===== src/rtl/tetris_pkg.sv =====
// Shared Tetris definitions: move commands and move-packet framing helpers.
package tetris_pkg;

    typedef enum logic [1:0] {
        CMD_LEFT   = 2'd0,
        CMD_RIGHT  = 2'd1,
        CMD_DOWN   = 2'd2,
        CMD_ROTATE = 2'd3
    } command_t;

    localparam int unsigned MOVE_PKT_CMD_LSB    = 0;
    localparam int unsigned MOVE_PKT_PIECE_LSB  = 2;
    localparam int unsigned MOVE_PKT_VALID_BIT  = 5;
    localparam int unsigned MOVE_PKT_PARITY_BIT = 7;

    localparam logic [2:0] PIECE_CODE_ALIAS = 3'd7;
    localparam logic [2:0] PIECE_HERO       = 3'd0;

    // Frame one move request; piece code 7 aliases to HERO, bit 7 makes the byte even parity.
    function automatic logic [7:0] encode_move_pkt(command_t cmd, logic [2:0] piece, logic move_valid);
        logic [7:0] pkt;
        logic [2:0] pc;
        pc  = (piece == PIECE_CODE_ALIAS) ? PIECE_HERO : piece;
        pkt = 8'h00;
        pkt[MOVE_PKT_CMD_LSB +: 2]   = cmd;
        pkt[MOVE_PKT_PIECE_LSB +: 3] = pc;
        pkt[MOVE_PKT_VALID_BIT]      = move_valid;
        pkt[MOVE_PKT_PARITY_BIT]     = ^pkt[6:0];
        return pkt;
    endfunction

    // Receiver-side check: a well-formed packet XORs to zero.
    function automatic logic move_pkt_parity_ok(logic [7:0] pkt);
        return ~(^pkt);
    endfunction

endpackage


===== src/rtl/sync_fifo.sv =====
// Single-clock first-word-fall-through FIFO; push while full is accepted when a pop happens in the same cycle.
module sync_fifo #(
    parameter int unsigned WIDTH = 8,
    parameter int unsigned DEPTH = 8
) (
    input  logic                           game_clk,
    input  logic                           reset_n,
    input  logic                           push,
    input  logic                           pop,
    input  logic [WIDTH-1:0]               wdata,
    output logic [WIDTH-1:0]               rdata,
    output logic                           empty,
    output logic                           full,
    output logic [$clog2(DEPTH+1)-1:0]     count
);

    localparam int unsigned AW = (DEPTH > 1) ? $clog2(DEPTH) : 1;
    localparam int unsigned CW = $clog2(DEPTH + 1);

    logic [WIDTH-1:0] mem_q [DEPTH];
    logic [AW-1:0]    wr_ptr_q, wr_ptr_d;
    logic [AW-1:0]    rd_ptr_q, rd_ptr_d;
    logic [CW-1:0]    count_q, count_d;
    logic             full_q, full_d;
    logic             do_push_c;
    logic             do_pop_c;

    assign empty     = (count_q == '0);
    assign do_pop_c  = pop && !empty;
    assign do_push_c = push && (!full_q || do_pop_c);
    assign rdata     = mem_q[rd_ptr_q];
    assign full      = full_q;
    assign count     = count_q;

    // Pointer and occupancy next-state.
    always_comb begin
        wr_ptr_d = wr_ptr_q;
        rd_ptr_d = rd_ptr_q;
        count_d  = count_q;
        if (do_push_c) begin
            wr_ptr_d = wr_ptr_q + AW'(1);
        end
        if (do_pop_c) begin
            rd_ptr_d = rd_ptr_q + AW'(1);
        end
        case ({do_push_c, do_pop_c})
            2'b10:   count_d = count_q + CW'(1);
            2'b01:   count_d = count_q - CW'(1);
            default: count_d = count_q;
        endcase
        full_d = (count_d == CW'(DEPTH));
    end

    // Pointer and occupancy registers.
    always_ff @(posedge game_clk) begin
        if (!reset_n) begin
            wr_ptr_q <= '0;
            rd_ptr_q <= '0;
            count_q  <= '0;
            full_q   <= 1'b0;
        end else begin
            wr_ptr_q <= wr_ptr_d;
            rd_ptr_q <= rd_ptr_d;
            count_q  <= count_d;
            full_q   <= full_d;
        end
    end

    // Storage array; contents need no reset since occupancy gates every read.
    always_ff @(posedge game_clk) begin
        if (do_push_c) begin
            mem_q[wr_ptr_q] <= wdata;
        end
    end

endmodule


===== src/rtl/move_packet_tx.sv =====
// Frames queued move requests into 8-bit packets and presents them with a level valid/clear handshake.
module move_packet_tx
    import tetris_pkg::*;
#(
    parameter int unsigned FIFO_DEPTH = 8,
    parameter int unsigned GAP_CYCLES = 2
) (
    input  logic                              game_clk,
    input  logic                              reset_n,
    input  logic                              push,
    input  logic [1:0]                        cmd_in,
    input  logic [2:0]                        piece_in,
    input  logic                              move_valid_in,
    output logic                              full,
    output logic [$clog2(FIFO_DEPTH+1)-1:0]   count,
    output logic [7:0]                        data,
    output logic                              data_valid,
    input  logic                              clear,
    output logic [7:0]                        drop_count
);

    localparam int unsigned GAP_W = (GAP_CYCLES > 0) ? $clog2(GAP_CYCLES + 1) : 1;

    typedef enum logic [1:0] {
        ST_IDLE    = 2'd0,
        ST_PRESENT = 2'd1,
        ST_RELEASE = 2'd2,
        ST_GAP     = 2'd3
    } state_t;

    state_t           state_q, state_d;
    logic [7:0]       data_q, data_d;
    logic             data_valid_q, data_valid_d;
    logic [GAP_W-1:0] gap_q, gap_d;
    logic [7:0]       drop_q, drop_d;
    logic [7:0]       pkt_c;
    logic [7:0]       fifo_rdata;
    logic             fifo_empty;
    logic             fifo_full;
    logic             pop_c;

    assign pkt_c = encode_move_pkt(command_t'(cmd_in), piece_in, move_valid_in);

    sync_fifo #(
        .WIDTH (8),
        .DEPTH (FIFO_DEPTH)
    ) u_fifo (
        .game_clk (game_clk),
        .reset_n  (reset_n),
        .push     (push),
        .pop      (pop_c),
        .wdata    (pkt_c),
        .rdata    (fifo_rdata),
        .empty    (fifo_empty),
        .full     (fifo_full),
        .count    (count)
    );

    assign full       = fifo_full;
    assign data       = data_q;
    assign data_valid = data_valid_q;
    assign drop_count = drop_q;

    // State register.
    always_ff @(posedge game_clk) begin
        if (!reset_n) begin
            state_q <= ST_IDLE;
        end else begin
            state_q <= state_d;
        end
    end

    // Next-state logic.
    always_comb begin
        state_d = state_q;
        case (state_q)
            ST_IDLE: begin
                if (!fifo_empty) begin
                    state_d = ST_PRESENT;
                end
            end
            ST_PRESENT: begin
                if (clear) begin
                    state_d = ST_RELEASE;
                end
            end
            ST_RELEASE: begin
                if (!clear) begin
                    state_d = (GAP_CYCLES == 0) ? ST_IDLE : ST_GAP;
                end
            end
            ST_GAP: begin
                if (gap_q <= GAP_W'(1)) begin
                    state_d = ST_IDLE;
                end
            end
            default: state_d = ST_IDLE;
        endcase
    end

    // Datapath controls: pop, packet latch, valid, gap counter, drop counter.
    always_comb begin
        pop_c        = 1'b0;
        data_d       = data_q;
        data_valid_d = data_valid_q;
        gap_d        = gap_q;
        drop_d       = drop_q;
        case (state_q)
            ST_IDLE: begin
                if (!fifo_empty) begin
                    pop_c        = 1'b1;
                    data_d       = fifo_rdata;
                    data_valid_d = 1'b1;
                end
            end
            ST_PRESENT: begin
                if (clear) begin
                    data_valid_d = 1'b0;
                end
            end
            ST_RELEASE: begin
                if (!clear) begin
                    gap_d = GAP_W'(GAP_CYCLES);
                end
            end
            ST_GAP: begin
                if (gap_q != '0) begin
                    gap_d = gap_q - GAP_W'(1);
                end
            end
            default: begin
                data_valid_d = 1'b0;
            end
        endcase
        if (push && fifo_full && !pop_c && (drop_q != 8'hFF)) begin
            drop_d = drop_q + 8'd1;
        end
    end

    // Output and counter registers.
    always_ff @(posedge game_clk) begin
        if (!reset_n) begin
            data_q       <= 8'h00;
            data_valid_q <= 1'b0;
            gap_q        <= '0;
            drop_q       <= 8'h00;
        end else begin
            data_q       <= data_d;
            data_valid_q <= data_valid_d;
            gap_q        <= gap_d;
            drop_q       <= drop_d;
        end
    end

endmodule


===== config.mk =====
export PLATFORM = ihp-sg13g2
export DESIGN_NAME = move_packet_tx
export DESIGN_NICKNAME = d
export VERILOG_FILES = /design/src/rtl/tetris_pkg.sv /design/src/rtl/sync_fifo.sv /design/src/rtl/move_packet_tx.sv
export SDC_FILE = /design/constraint.sdc
export NUM_CORES = 1
export LEC_CHECK = 0
export BUFFER_PORTS_ARGS = -buffer_cell sg13g2_buf_4
export CAP_MARGIN = 10
export CORE_ASPECT_RATIO = 1.1
export CORE_MARGIN = 30
export CORE_UTILIZATION = 35
export CTS_CLUSTER_DIAMETER = 60
export DETAILED_ROUTE_END_ITERATION = 10
export SLEW_MARGIN = 25
export SYNTH_ARGS = -nofsm -noshare
export SYNTH_HDL_FRONTEND = slang
export SYNTH_SLANG_ARGS = --single-unit

===== constraint.sdc =====
create_clock -name game_clk -period 2.34 [get_ports game_clk]
set_clock_uncertainty 0.05 [all_clocks]
set_input_delay 0.468 -clock game_clk [delete_from_list [all_inputs] [get_ports game_clk]]
set_output_delay 0.468 -clock game_clk [all_outputs]
set_load 0.02 [all_outputs]

* Word-level counts from Yosys, hierarchy flattened
Memories as Yosys holds them, arrays and structs flattened. A register that Yosys moved wholly into a read port is not among the register bits.
Index checks and enable logic that the tools add are counted.
** Storage, ports and cells
- Register bits after elaboration :: 32
- RAM bits :: 56
- Bits of input ports :: 10
- Output and inout port bits :: 22
- Memories :: 1
** Cells by class
- $add $sub $neg :: 6
- Order comparisons :: 1
- Equal/unequal tests :: 13
- Multiplexer cells :: 17
- Bitwise operators :: 1
- Reduce and logical (&&, ||, !) cells :: 20
** Memories
- u_fifo.mem_q :: depth 8, bits a word 7, rd ports 1, clocked after Yosys merged registers in 1, write ports 1, RTL line sync_fifo.sv:20 : logic [WIDTH-1:0] mem_q [DEPTH];
** Operators with widths (count)
- 2-to-1 mux 2 bit :: 6
- inequality test 2 bit (second input constant) :: 5
- adder 8 x 1 -> 8 bit (second input constant) :: 1
- inequality test 8 bit (second input constant) :: 1
- case mux 2 bit (4 select lines) :: 1
- case mux 4 bit (2 select lines) :: 1
- XOR reduction 7 bit :: 1
- adder 3 x 1 -> 3 bit (second input constant) :: 2
- equality test 2 bit (second input constant) :: 3
- 2-to-1 mux 1 bit :: 6
- AND reduction 3 bit :: 2
- nonzero test 2 bit :: 3
- logical AND 1 bit :: 5
- adder 4 x 1 -> 4 bit (second input constant) :: 1
- equality test 2 x 1 -> 1 bit (second input constant) :: 2
- equality test 4 bit (second input constant) :: 1
- zero test 1 bit :: 4
- zero test 4 bit :: 1
- case mux 2 bit (2 select lines) :: 1
- AND reduction 4 bit :: 1
- subtractor 4 x 1 -> 4 bit (second input constant) :: 1
- equality test 3 bit (second input constant) :: 1
- 2-to-1 mux 3 bit :: 1
- <= comparator 2 x 1 -> 1 bit (second input constant) :: 1
- other kinds (6) :: 6

* Longest topological paths before layout
Gate-level depths: netlist of run 1.
- Depth after elaboration :: 9
- Gate-level depth with buffers :: 8
- Mapped depth without buffers :: 5

* Modules after synthesis
Synthesis of run 1 repeated with hierarchy kept, for this count alone.
** Unflattened totals
- Cells, all modules :: 381
- Area total of the unflattened synthesis :: 8732.7 um^2
** By module, submodules not included
- sync_fifo :: times used 1, cells an instance 254, area an instance 6673.4 um^2
- move_packet_tx :: times used 1, cells an instance 127, area an instance 2059.3 um^2

* Worst setup path before layout of run 1
No wires, ideal clock.
- Kind :: register -> register
- From :: register u_fifo.count_q[0], in the netlist u_fifo.count[0]
- To :: memory u_fifo.mem_q[2][6] (netlist bit)
- Data arrival time :: 1293 ps
- Data required time :: 2167 ps
- Setup slack :: 873 ps
- Stages on the path, launching flop included :: 8
- Path through :: dfrbpq_1 buf_1 nor4_2 o21ai_1 nor2b_2 and4_1 buf_8 mux2_1
** Between the ends
- Longest elaborated chain between the ends :: 8
** RTL lines
- start, declared :: RTL line sync_fifo.sv:23 : logic [CW-1:0] count_q, count_d;
- start signal, assigned :: RTL line sync_fifo.sv:64 : count_q <= count_d;
- zero test 4 bit * :: RTL line sync_fifo.sv:28 : assign empty = (count_q == '0);
- 2-to-1 mux 1 bit :: RTL line move_packet_tx.sv:110 : if (!fifo_empty) begin
- 2-to-1 mux 1 bit :: RTL line move_packet_tx.sv:108 : case (state_q)
- logical AND 1 bit * :: RTL line sync_fifo.sv:29 : assign do_pop_c = pop && !empty;
- logical OR 1 bit * :: RTL line sync_fifo.sv:30 : assign do_push_c = push && (!full_q || do_pop_c);
- logical AND 1 bit * :: RTL line sync_fifo.sv:30
- 2-to-1 mux 1 bit * :: RTL line sync_fifo.sv:71 : if (do_push_c) begin
- 2-to-1 mux 1 bit (implied by the code) * :: RTL line sync_fifo.sv:72 : mem_q[wr_ptr_q] <= wdata;
- end, declared :: RTL line sync_fifo.sv:20
Every way passes the cells marked *; elsewhere a longest branch is shown, timed or not.

* Final worst setup path of run 1
- From :: register state_q[0]
- To :: memory u_fifo.mem_q[6][2] (netlist bit)
** Between the ends
- Longest elaborated chain between the ends :: 7
** RTL lines
- start, declared :: RTL line move_packet_tx.sv:31 : state_t state_q, state_d;
- start signal, assigned :: RTL line move_packet_tx.sv:69 : state_q <= state_d;
- zero test 2 bit :: RTL line move_packet_tx.sv:108
- 2-to-1 mux 1 bit :: RTL line move_packet_tx.sv:108
- logical AND 1 bit :: RTL line sync_fifo.sv:29
- logical OR 1 bit :: RTL line sync_fifo.sv:30
- logical AND 1 bit :: RTL line sync_fifo.sv:30
- 2-to-1 mux 1 bit :: RTL line sync_fifo.sv:71
- 2-to-1 mux 1 bit (implied by the code) :: RTL line sync_fifo.sv:72
No other way between the ends.

==> flow_summary.yaml, run 1 <==
grt:
  grt_pass1_vias: 2948
  grt_remaining_overflow: 0
  antenna_found_initial: 0
  grt_max_degree: 17
  grt_pass1_wl_mm: 19.2
  track_usage: 0.0397
timing:
  finalHoldViolations: 0
  finalSetupTns_ns: 0
  setup_violations: 0
  worst_slew_pin_slew_ns: 0.536
  slew_violations: 0
  drv_fanout: 1
  rsz0062_at_grt: "no"
  max_freq_ghz: 0.581
  slew_headroom: 0.786
  period_needed_ns: 1.72
  timing.final.crit_share: 0.735
critical_path:
  worst-setup-path-type: "reg -> reg"
  cpMaxStageDelayCell: "o21ai_1"
  critPathMaxStageDelay_ns: 0.30
  start_kind: "flip-flop"
  worstPathArrival_ns: 1.84
  worstPathMaxFanout: 8
  crit_path_end_kind: "flip-flop"
  path_cells: "or2_1 > o21ai_1 > nor2b_2 > nand4_1 > buf_1 > mux2_1"
  path_delay_family: "simple AND/OR/NAND/NOR gates"
  worst-path-buf-inv: 1
  required_ns: 2.46
placed_design:
  io_buffers: 30
  hpwl_mm: 9.32
  gp_congestion: 0.507
  dp_cells: 461
logic_synthesis:
  ys_ff_latch: 87
  yosys_warnings: 3
  synth_top_area_share: 0.558
  synth_area_leader_cell: "dfrbpq_1"
  syn-cell-area_um2: 7640
  syn_area_per_cell_um2: 22.0
  synth-seq-area-share: 0.558
  synth_cells: 348
  ys_top_cells_by_area: "dfrbpq_1 (56%), mux2_1 (14%), mux4_1 (7.0%), o21ai_1 (3.2%), a21oi_1 (1.9%)"
  synth_cell_types: 33
clock_tree:
  cts_setup_buffers: 0
  holdBufCountCts: 0
  clk_latency_ns: 0.29
  cts_htree_levels: 4
  cts-root-to-sink-buffers: 2
  cts_made_buffers: 17
  cts_tree: "done"
  cts_root_buf: "buf_8"
  clk_pin_slew_ns: 0.03
  cts_resized: 0
  cts.sinks: 87
drt:
  wl_per_cell_um: 25.2
  routed-via-count: 2731
  drtIter0Drc: 170
  drt-total-wl_mm: 12.3
  first_pass_iters: 4
  viasPerCell: 5.61
  drcViolationCount: 0
  ant_nets: 0
power_and_ir_drop:
  p_per_area_nw_per_um2: 511
  finalPower_mw: 4.81
  irDropWorstVdd_v: 0.00374
  p_leak_nw: 799
finish:
  fill_cells: 1227
  drive_gt1_frac: 0.107
  mostFrequentLayoutCells: "dfrbpq_1 (87), tiehi (87), mux2_1 (58), buf_4 (30), o21ai_1 (27)"
  multiInputGateArea_um2: 3100
  nNetsFinal: 490
  fin_cells: 487
  area_growth_pct: 23.3
  register_area_um2: 4260
  diodes: 0
floorplan:
  nWellTaps: 0
  dieArea_um2: 43200
  die_h_um: 215
  start_util: 0.359
  core-area_um2: 21300
  rows: 40
  pin_count: 32
  die_w_um: 201
outcome:
  violations: "fanout limit"
  status: "finished with violations"
worst_hold_path:
  hold_path_class: "reg -> reg"
job:
  maxCapViolCount: 0
## kinds of logic (layout without fill, tap and decap cells)
group,Yosys count,count (layout),share of synthesized area
buffers and inverters,31,84,0.0344
XOR/XNOR,17,17,0.0323
other,2,88,0.00190
AO/OA/AOI/OAI,47,47,0.0572
multiplexers,72,72,0.208
AND/OR/NAND/NOR,92,92,0.109
flip-flops,87,87,0.558
## Yosys cell counts
master and n:
buf_2 1, xor2_1 7, o21ai_1 27, tiehi 1
and3_1 1, buf_4 3, and4_1 2, a22oi_1 2
nand3_1 8, buf_8 2, nor2_2 1, and2_1 8
tielo 1, a21oi_1 16, nor4_1 3, xnor2_1 10
dfrbpq_1 87, nand3b_1 2, nand2_2 2, nand2b_1 13
a21o_1 2, nor3_1 9, nor2b_1 3, nor2_1 20
nor4_2 1, buf_1 15, nand2_1 12, mux2_1 58
nor2b_2 1, nand4_1 4, inv_1 10, mux4_1 14
or2_1 2
## where the power goes
part / total (mW) / internal, mW / switching [mW]
sequential: 2.52 / 2.39 / 0.129
combinational: 0.803 / 0.481 / 0.322
clock: 1.49 / 1.03 / 0.456
total: 4.81 / 3.91 / 0.907
## through the flow
step | util | area, µm² | setup slack, ns | hold slack [ns]
6_report | 0.443 | 9420 | 0.620 | 0.262
5_1_grt | 0.443 | 9420 | 0.488 | 0.277
4_1_cts | 0.443 | 9420 | 0.624 | 0.267
3_5_place_dp | 0.406 | 8620 | 0.518 | 0.258
3_3_place_gp | 0.406 | 8620 | 0.546 | 0.246
2_1_floorplan | - | 8270 | 0.873 | 0.232
## registers in the layout (all words and copies together), names as in the netlist
name	flops
u_fifo.mem_q	56
u_fifo.wr_ptr_q	3
state_q	2
u_fifo.count	4
gap_q	2
drop_count	8
u_fifo.rd_ptr_q	3
data_valid	1
u_fifo.full	1
data	7
## layer usage
metal   GRT usage  routed length (µm)  up-vias
Metal5          0                   0        -
Metal4          0                 118        0
Metal3     0.0680                5830       17
Metal2     0.0933                6310     1221
Metal1          -                   -     1493
## final cells by class
cell class,count,share of cell area
clock buffer,17,0.0795
clock inverter,9,0.00520
inverter,10,0.00578
multi-input combinational,228,0.329
sequential,87,0.452
tie,88,0.0678
timing repair buffer,48,0.0601
## worst paths after layout
kind	slack, ns	endpoint	startpoint	depth (start not counted)
worst max-delay path	0.62	u_fifo.mem_q[6][2]$_DFFE_PP_	state_q[0]$_SDFFE_PN0P_	6
worst min-delay path	0.26	data_valid$_SDFFE_PN0P_	data_valid$_SDFFE_PN0P_	2
worst max register to register	0.62	u_fifo.mem_q[6][2]$_DFFE_PP_	state_q[0]$_SDFFE_PN0P_	6
worst min register to register	0.26	data_valid$_SDFFE_PN0P_	data_valid$_SDFFE_PN0P_	2
## tightest hold or removal path, stage by stage, from the launching register on
cell	delay, ns
dfrbpq_1	0.18
o21ai_1	0.04
a21oi_1	0.05
(Power assumes the default switching activity.)
==> inputs of run 2 (changes only) <==
Clock period 2.34 ns to 1.6 ns, I/O delays scaled along.
==> run 2 against run 1 <==
  * The flow still finishes with violations (fanout limit)
  * Cell area increased by 1.6%
  * Clock power increased by 46%
  * Worst setup slack got worse by 0.52 ns
  * Critical path depth increased by 1
  * Maximum frequency increased by 15%
  * Sequential power increased by 46%
  * Non-clock buffer count increased by 14
  * Total power increased by 47%
==> flow_summary.yaml, run 2 (same netlist as run 1, synthesis figures left out) <==
grt:
  grt_remaining_overflow: 0
  grt_pass1_vias: 3006
  antenna_found_initial: 0
  grt_max_degree: 17
  track_usage: 0.0399
  grt_pass1_wl_mm: 19.3
placed_design:
  io_buffers: 30
  gp_congestion: 0.505
  post-place-ws_ns: -0.0508
  hpwl_mm: 9.41
drt:
  metal2_length_mm: 6.36
  routed-via-count: 2808
  ant_nets: 0
  drcViolationCount: 0
  wl_per_cell_um: 24.7
  drt-total-wl_mm: 12.4
  metal4WireLength_um: 120
  drtIter0Drc: 88
  viasPerCell: 5.60
  first_pass_iters: 4
  metal3WireLength_mm: 5.90
critical_path:
  worst-setup-path-type: "reg -> reg"
  r2r_slack_ns: 0.10
  worstPathArrival_ns: 1.62
  cpMaxStageDelayCell: "dfrbpq_1"
  crit_path_end_kind: "flip-flop"
  crit_end: "u_fifo.mem_q[3][5]$_DFFE_PP_"
  crit_start: "state_q[0]$_SDFFE_PN0P_"
  critPathMaxStageDelay_ns: 0.23
  r2r_end: "u_fifo.mem_q[3][5]$_DFFE_PP_"
  r2r_cells: 7
  required_ns: 1.72
  r2r_start: "state_q[0]$_SDFFE_PN0P_"
  start_kind: "flip-flop"
  worstPathMaxFanout: 8
  path_cells: "or2_1 > o21ai_1 > buf_2 > nand4_1 > nand2b_1 > buf_1 > mux2_1"
clock_tree:
  clk_latency_ns: 0.29
  cts_tree: "done"
  cts_htree_levels: 4
  cts.sinks: 87
  holdBufCountCts: 0
  clk_pin_slew_ns: 0.03
  cts_root_buf: "buf_8"
  cts_made_buffers: 17
  cts-root-to-sink-buffers: 2
finish:
  largest_reg_flops: 56
  nNetsFinal: 504
  area_growth_pct: 25.2
  diodes: 0
  drive_gt1_frac: 0.122
  mostFrequentLayoutCells: "dfrbpq_1 (87), tiehi (87), mux2_1 (58), buf_4 (33), o21ai_1 (27)"
  regMostFlops: "u_fifo.mem_q"
floorplan:
  nWellTaps: 0
  start_util: 0.359
  rows: 40
  dieArea_um2: 43200
  die_h_um: 215
  die_w_um: 201
  pin_count: 32
  core-area_um2: 21300
worst_hold_path:
  hold_path_class: "in -> reg"
timing:
  setup_violations: 0
  period_needed_ns: 1.50
  slew_violations: 0
  timing.final.crit_share: 0.936
  setup_slack_ns: 0.103
  rsz0062_at_grt: "no"
  slew_headroom: 0.860
  max_freq_ghz: 0.668
  worst_slew_pin_slew_ns: 0.352
  hold_slack_ns: 0.155
  finalHoldViolations: 0
  drv_fanout: 1
  finalSetupTns_ns: 0
power_and_ir_drop:
  irDropWorstVdd_v: 0.00650
  p_leak_nw: 788
  p_per_area_nw_per_um2: 742
job:
  maxCapViolCount: 0
outcome:
  violations: "fanout limit"
  status: "finished with violations"
==> run 2: cell count changes in the layout (fill, tap and decap cells not counted) <==
cell   delta
buf_1     +5
buf_8     +1
buf_2     +5
buf_4     +3
==> run 2: final cells by class <==
| cell class | count | area, µm² |
|---|---|---|
| timing repair buffer | 62 | 715 |
| inverter | 10 | 54.4 |
| clock buffer | 17 | 749 |
| tie | 88 | 639 |
| clock inverter | 9 | 49.0 |
| sequential | 87 | 4260 |
| fill | 1243 | 11700 |
| multi-input combinational | 228 | 3100 |
==> run 2: worst max-delay path: cells and delay by family (launching register included) <==
family | cells | cell delay [ns]
AO/OA/AOI/OAI | 1 | 0.10
buffers and inverters | 2 | 0.33
flip-flops | 1 | 0.23
multiplexers | 1 | 0.19
AND/OR/NAND/NOR | 3 | 0.47
==> run 2: report_power, final <==
group	total, mW	internal, mW	switching, mW
Sequential	3.69	3.50	0.192
Combinational	1.23	0.740	0.485
Clock	2.18	1.51	0.672
==> run 2: per-stage QoR <==
stage | util | power (mW) | instance area, µm² | std cells
2_1_floorplan | - | 4.59 | 8270 | 434
3_3_place_gp | 0.410 | 4.92 | 8710 | 469
3_5_place_dp | 0.410 | 4.95 | 8710 | 469
4_1_cts | 0.449 | 7.16 | 9550 | 498
5_1_grt | 0.450 | 7.36 | 9570 | 501
6_report | 0.450 | 7.10 | 9570 | 501
==> run 2: routing by layer <==
layer,GRT usage,part of all wire,vias to the layer above
Metal5,0,0,-
Metal4,0,0.0097,0
Metal3,0.0703,0.48,37
Metal2,0.0913,0.51,1243
Metal1,-,-,1528
==> run 2: timing repair <==
action	4_1_cts	5_1_grt
pin swaps	2	1
endpoints found under the setup margin	12	29
setup buffers	3	3
gates resized for setup	0	0
==> run 2: worst min-delay path by stage <==
stage,start,to,slack (ns),cells past startpoint
final,reset_n,gap_q[1]$_SDFFE_PN0P_,0.16,2
after global routing,reset_n,gap_q[1]$_SDFFE_PN0P_,0.14,2
after CTS,reset_n,data[4]$_SDFFE_PN0P_,0.15,3
after detailed placement,gap_q[0]$_SDFFE_PN0P_,gap_q[0]$_SDFFE_PN0P_,0.25,2
after global placement,gap_q[0]$_SDFFE_PN0P_,gap_q[0]$_SDFFE_PN0P_,0.25,2
after floorplan,gap_q[0]$_SDFFE_PN0P_,gap_q[0]$_SDFFE_PN0P_,0.23,2
==> inputs of run 3 (changes only) <==
Settings changed: CELL_PAD_IN_SITES_DETAIL_PLACEMENT set to 0, CELL_PAD_IN_SITES_GLOBAL_PLACEMENT set to 1, PLACE_DENSITY_LB_ADDON set to 0.1.
==> run 3 against run 2 <==
  * The flow still finishes with violations (fanout limit)
  * Die area unchanged
  * Via count down 2.4%
  * Maximum frequency up 3.7%
  * Total power up 0.28%
  * Global-route usage up 0.34 points
  * Worst hold slack better by 0.0037 ns
  * Cell area about the same
  * Core utilization about the same
  * Combinational power up 3%
  * Worst setup slack better by 0.054 ns
  * Largest power group unchanged
  * Highest routed layer unchanged
==> flow_summary.yaml, run 3 (same netlist as run 1, synthesis figures left out) <==
outcome:
  status: "finished with violations"
  violations: "fanout limit"
drt:
  viasPerCell: 5.46
  drcViolationCount: 0
  routed-via-count: 2742
  wl_per_cell_um: 26.5
  ant_nets: 0
  drt-total-wl_mm: 13.3
  first_pass_iters: 6
  drtIter0Drc: 125
clock_tree:
  holdBufCountCts: 0
  cts_made_buffers: 17
  cts_setup_buffers: 0
  cts_htree_levels: 4
  cts.sinks: 87
  clk_latency_ns: 0.29
  cts_tree: "done"
  clk_pin_slew_ns: 0.03
  cts-root-to-sink-buffers: 2
  cts_resized: 0
  cts_root_buf: "buf_8"
critical_path:
  r2r_cells: 7
  worst-path-stages: 7
  critPathMaxStageDelay_ns: 0.22
  crit_path_end_kind: "flip-flop"
  worstPathMaxFanout: 8
  cpMaxStageDelayCell: "nand4_1"
  worst-setup-path-type: "reg -> reg"
  start_kind: "flip-flop"
  required_ns: 1.72
  worstPathArrival_ns: 1.57
  path_cells: "or2_1 > o21ai_1 > buf_2 > nand4_1 > nand2b_1 > buf_1 > mux2_1"
  path_delay_family: "simple AND/OR/NAND/NOR gates"
  worst-path-buf-inv: 2
finish:
  regMostFlops: "u_fifo.mem_q"
  nNetsFinal: 505
  drive_gt1_frac: 0.120
  fin_cells: 502
  mostFrequentLayoutCells: "dfrbpq_1 (87), tiehi (87), mux2_1 (58), buf_4 (30), o21ai_1 (27)"
  area_growth_pct: 25.3
  largest_reg_flops: 56
  fill_cells: 1245
  diodes: 0
  postLayoutCoreUtil: 0.450
grt:
  track_usage: 0.0433
  grt_max_degree: 17
  grt_pass1_vias: 2952
  grt_remaining_overflow: 0
  antenna_found_initial: 0
  grt_pass1_wl_mm: 20.2
timing:
  hold_slack_ns: 0.159
  max_freq_ghz: 0.693
  slew_headroom: 0.788
  rsz0062_at_grt: "no"
  setup_slack_ns: 0.157
  finalHoldViolations: 0
  period_needed_ns: 1.44
  slew_violations: 0
  worst_slew_pin_slew_ns: 0.531
  timing.final.crit_share: 0.902
  finalSetupTns_ns: 0
  drv_fanout: 1
  setup_violations: 0
floorplan:
  pin_count: 32
  die_w_um: 201
  core-area_um2: 21300
  dieArea_um2: 43200
  die_h_um: 215
  rows: 40
  nWellTaps: 0
  start_util: 0.359
worst_hold_path:
  hold_path_class: "in -> reg"
  hold-path-cell-count: 2
placed_design:
  post-place-ws_ns: 0.0701
  gp_congestion: 0.514
  dp_cells: 473
  hpwl_mm: 9.73
  io_buffers: 30
power_and_ir_drop:
  p_per_area_nw_per_um2: 744
  irDropWorstVdd_v: 0.0159
  p_leak_nw: 790
job:
  maxCapViolCount: 0
[run 3: worst reg2reg max path, stage delays in order (launching register included)]
cell and delay, ns:
dfrbpq_1 0.18, or2_1 0.12, o21ai_1 0.09, buf_2 0.12, nand4_1 0.22, nand2b_1 0.13
buf_1 0.22, mux2_1 0.19
[run 3: final cells by class]
| type | count | area, µm² | area share |
|---|---|---|---|
| inverters | 10 | 54.4 | 0.00569 |
| flip-flops and latches | 87 | 4260 | 0.445 |
| multi-input cells | 228 | 3100 | 0.324 |
| repair buffers | 63 | 719 | 0.0750 |
| clock inverters | 9 | 49.0 | 0.00512 |
| clock buffers | 17 | 749 | 0.0783 |
| tie cells | 88 | 639 | 0.0667 |
[run 3: metal layers]
| metal | track usage | routed length [µm] | vias up |
|---|---|---|---|
| Metal5 | 0 | 0 | - |
| Metal3 | 0.0706 | 6130 | 23 |
| Metal1 | - | - | 1523 |
| Metal2 | 0.106 | 6940 | 1196 |
| Metal4 | 0 | 260 | 0 |
[run 3: through the flow]
step | power, mW | instance area [µm²]
3_5_place_dp | 4.97 | 8750
2_1_floorplan | 4.59 | 8270
6_report | 7.12 | 9570
3_3_place_gp | 4.96 | 8750
5_1_grt | 7.40 | 9570
4_1_cts | 7.22 | 9550
[run 3: final timing paths]
check             slack, ns                      endpoint                     from
hold / removal         0.16    drop_count[7]$_SDFFE_PN0P_                  reset_n
setup reg to reg       0.16  u_fifo.mem_q[3][3]$_DFFE_PP_  state_q[1]$_SDFFE_PN0P_
setup / recovery       0.16  u_fifo.mem_q[3][3]$_DFFE_PP_  state_q[1]$_SDFFE_PN0P_
hold reg to reg        0.26         gap_q[0]$_SDFFE_PN0P_    gap_q[0]$_SDFFE_PN0P_
[run 3: report_power, final]
group,internal (mW),total (mW),switching [mW]
Sequential,3.50,3.66,0.157
Combinational,0.750,1.27,0.516
Clock,1.51,2.20,0.687
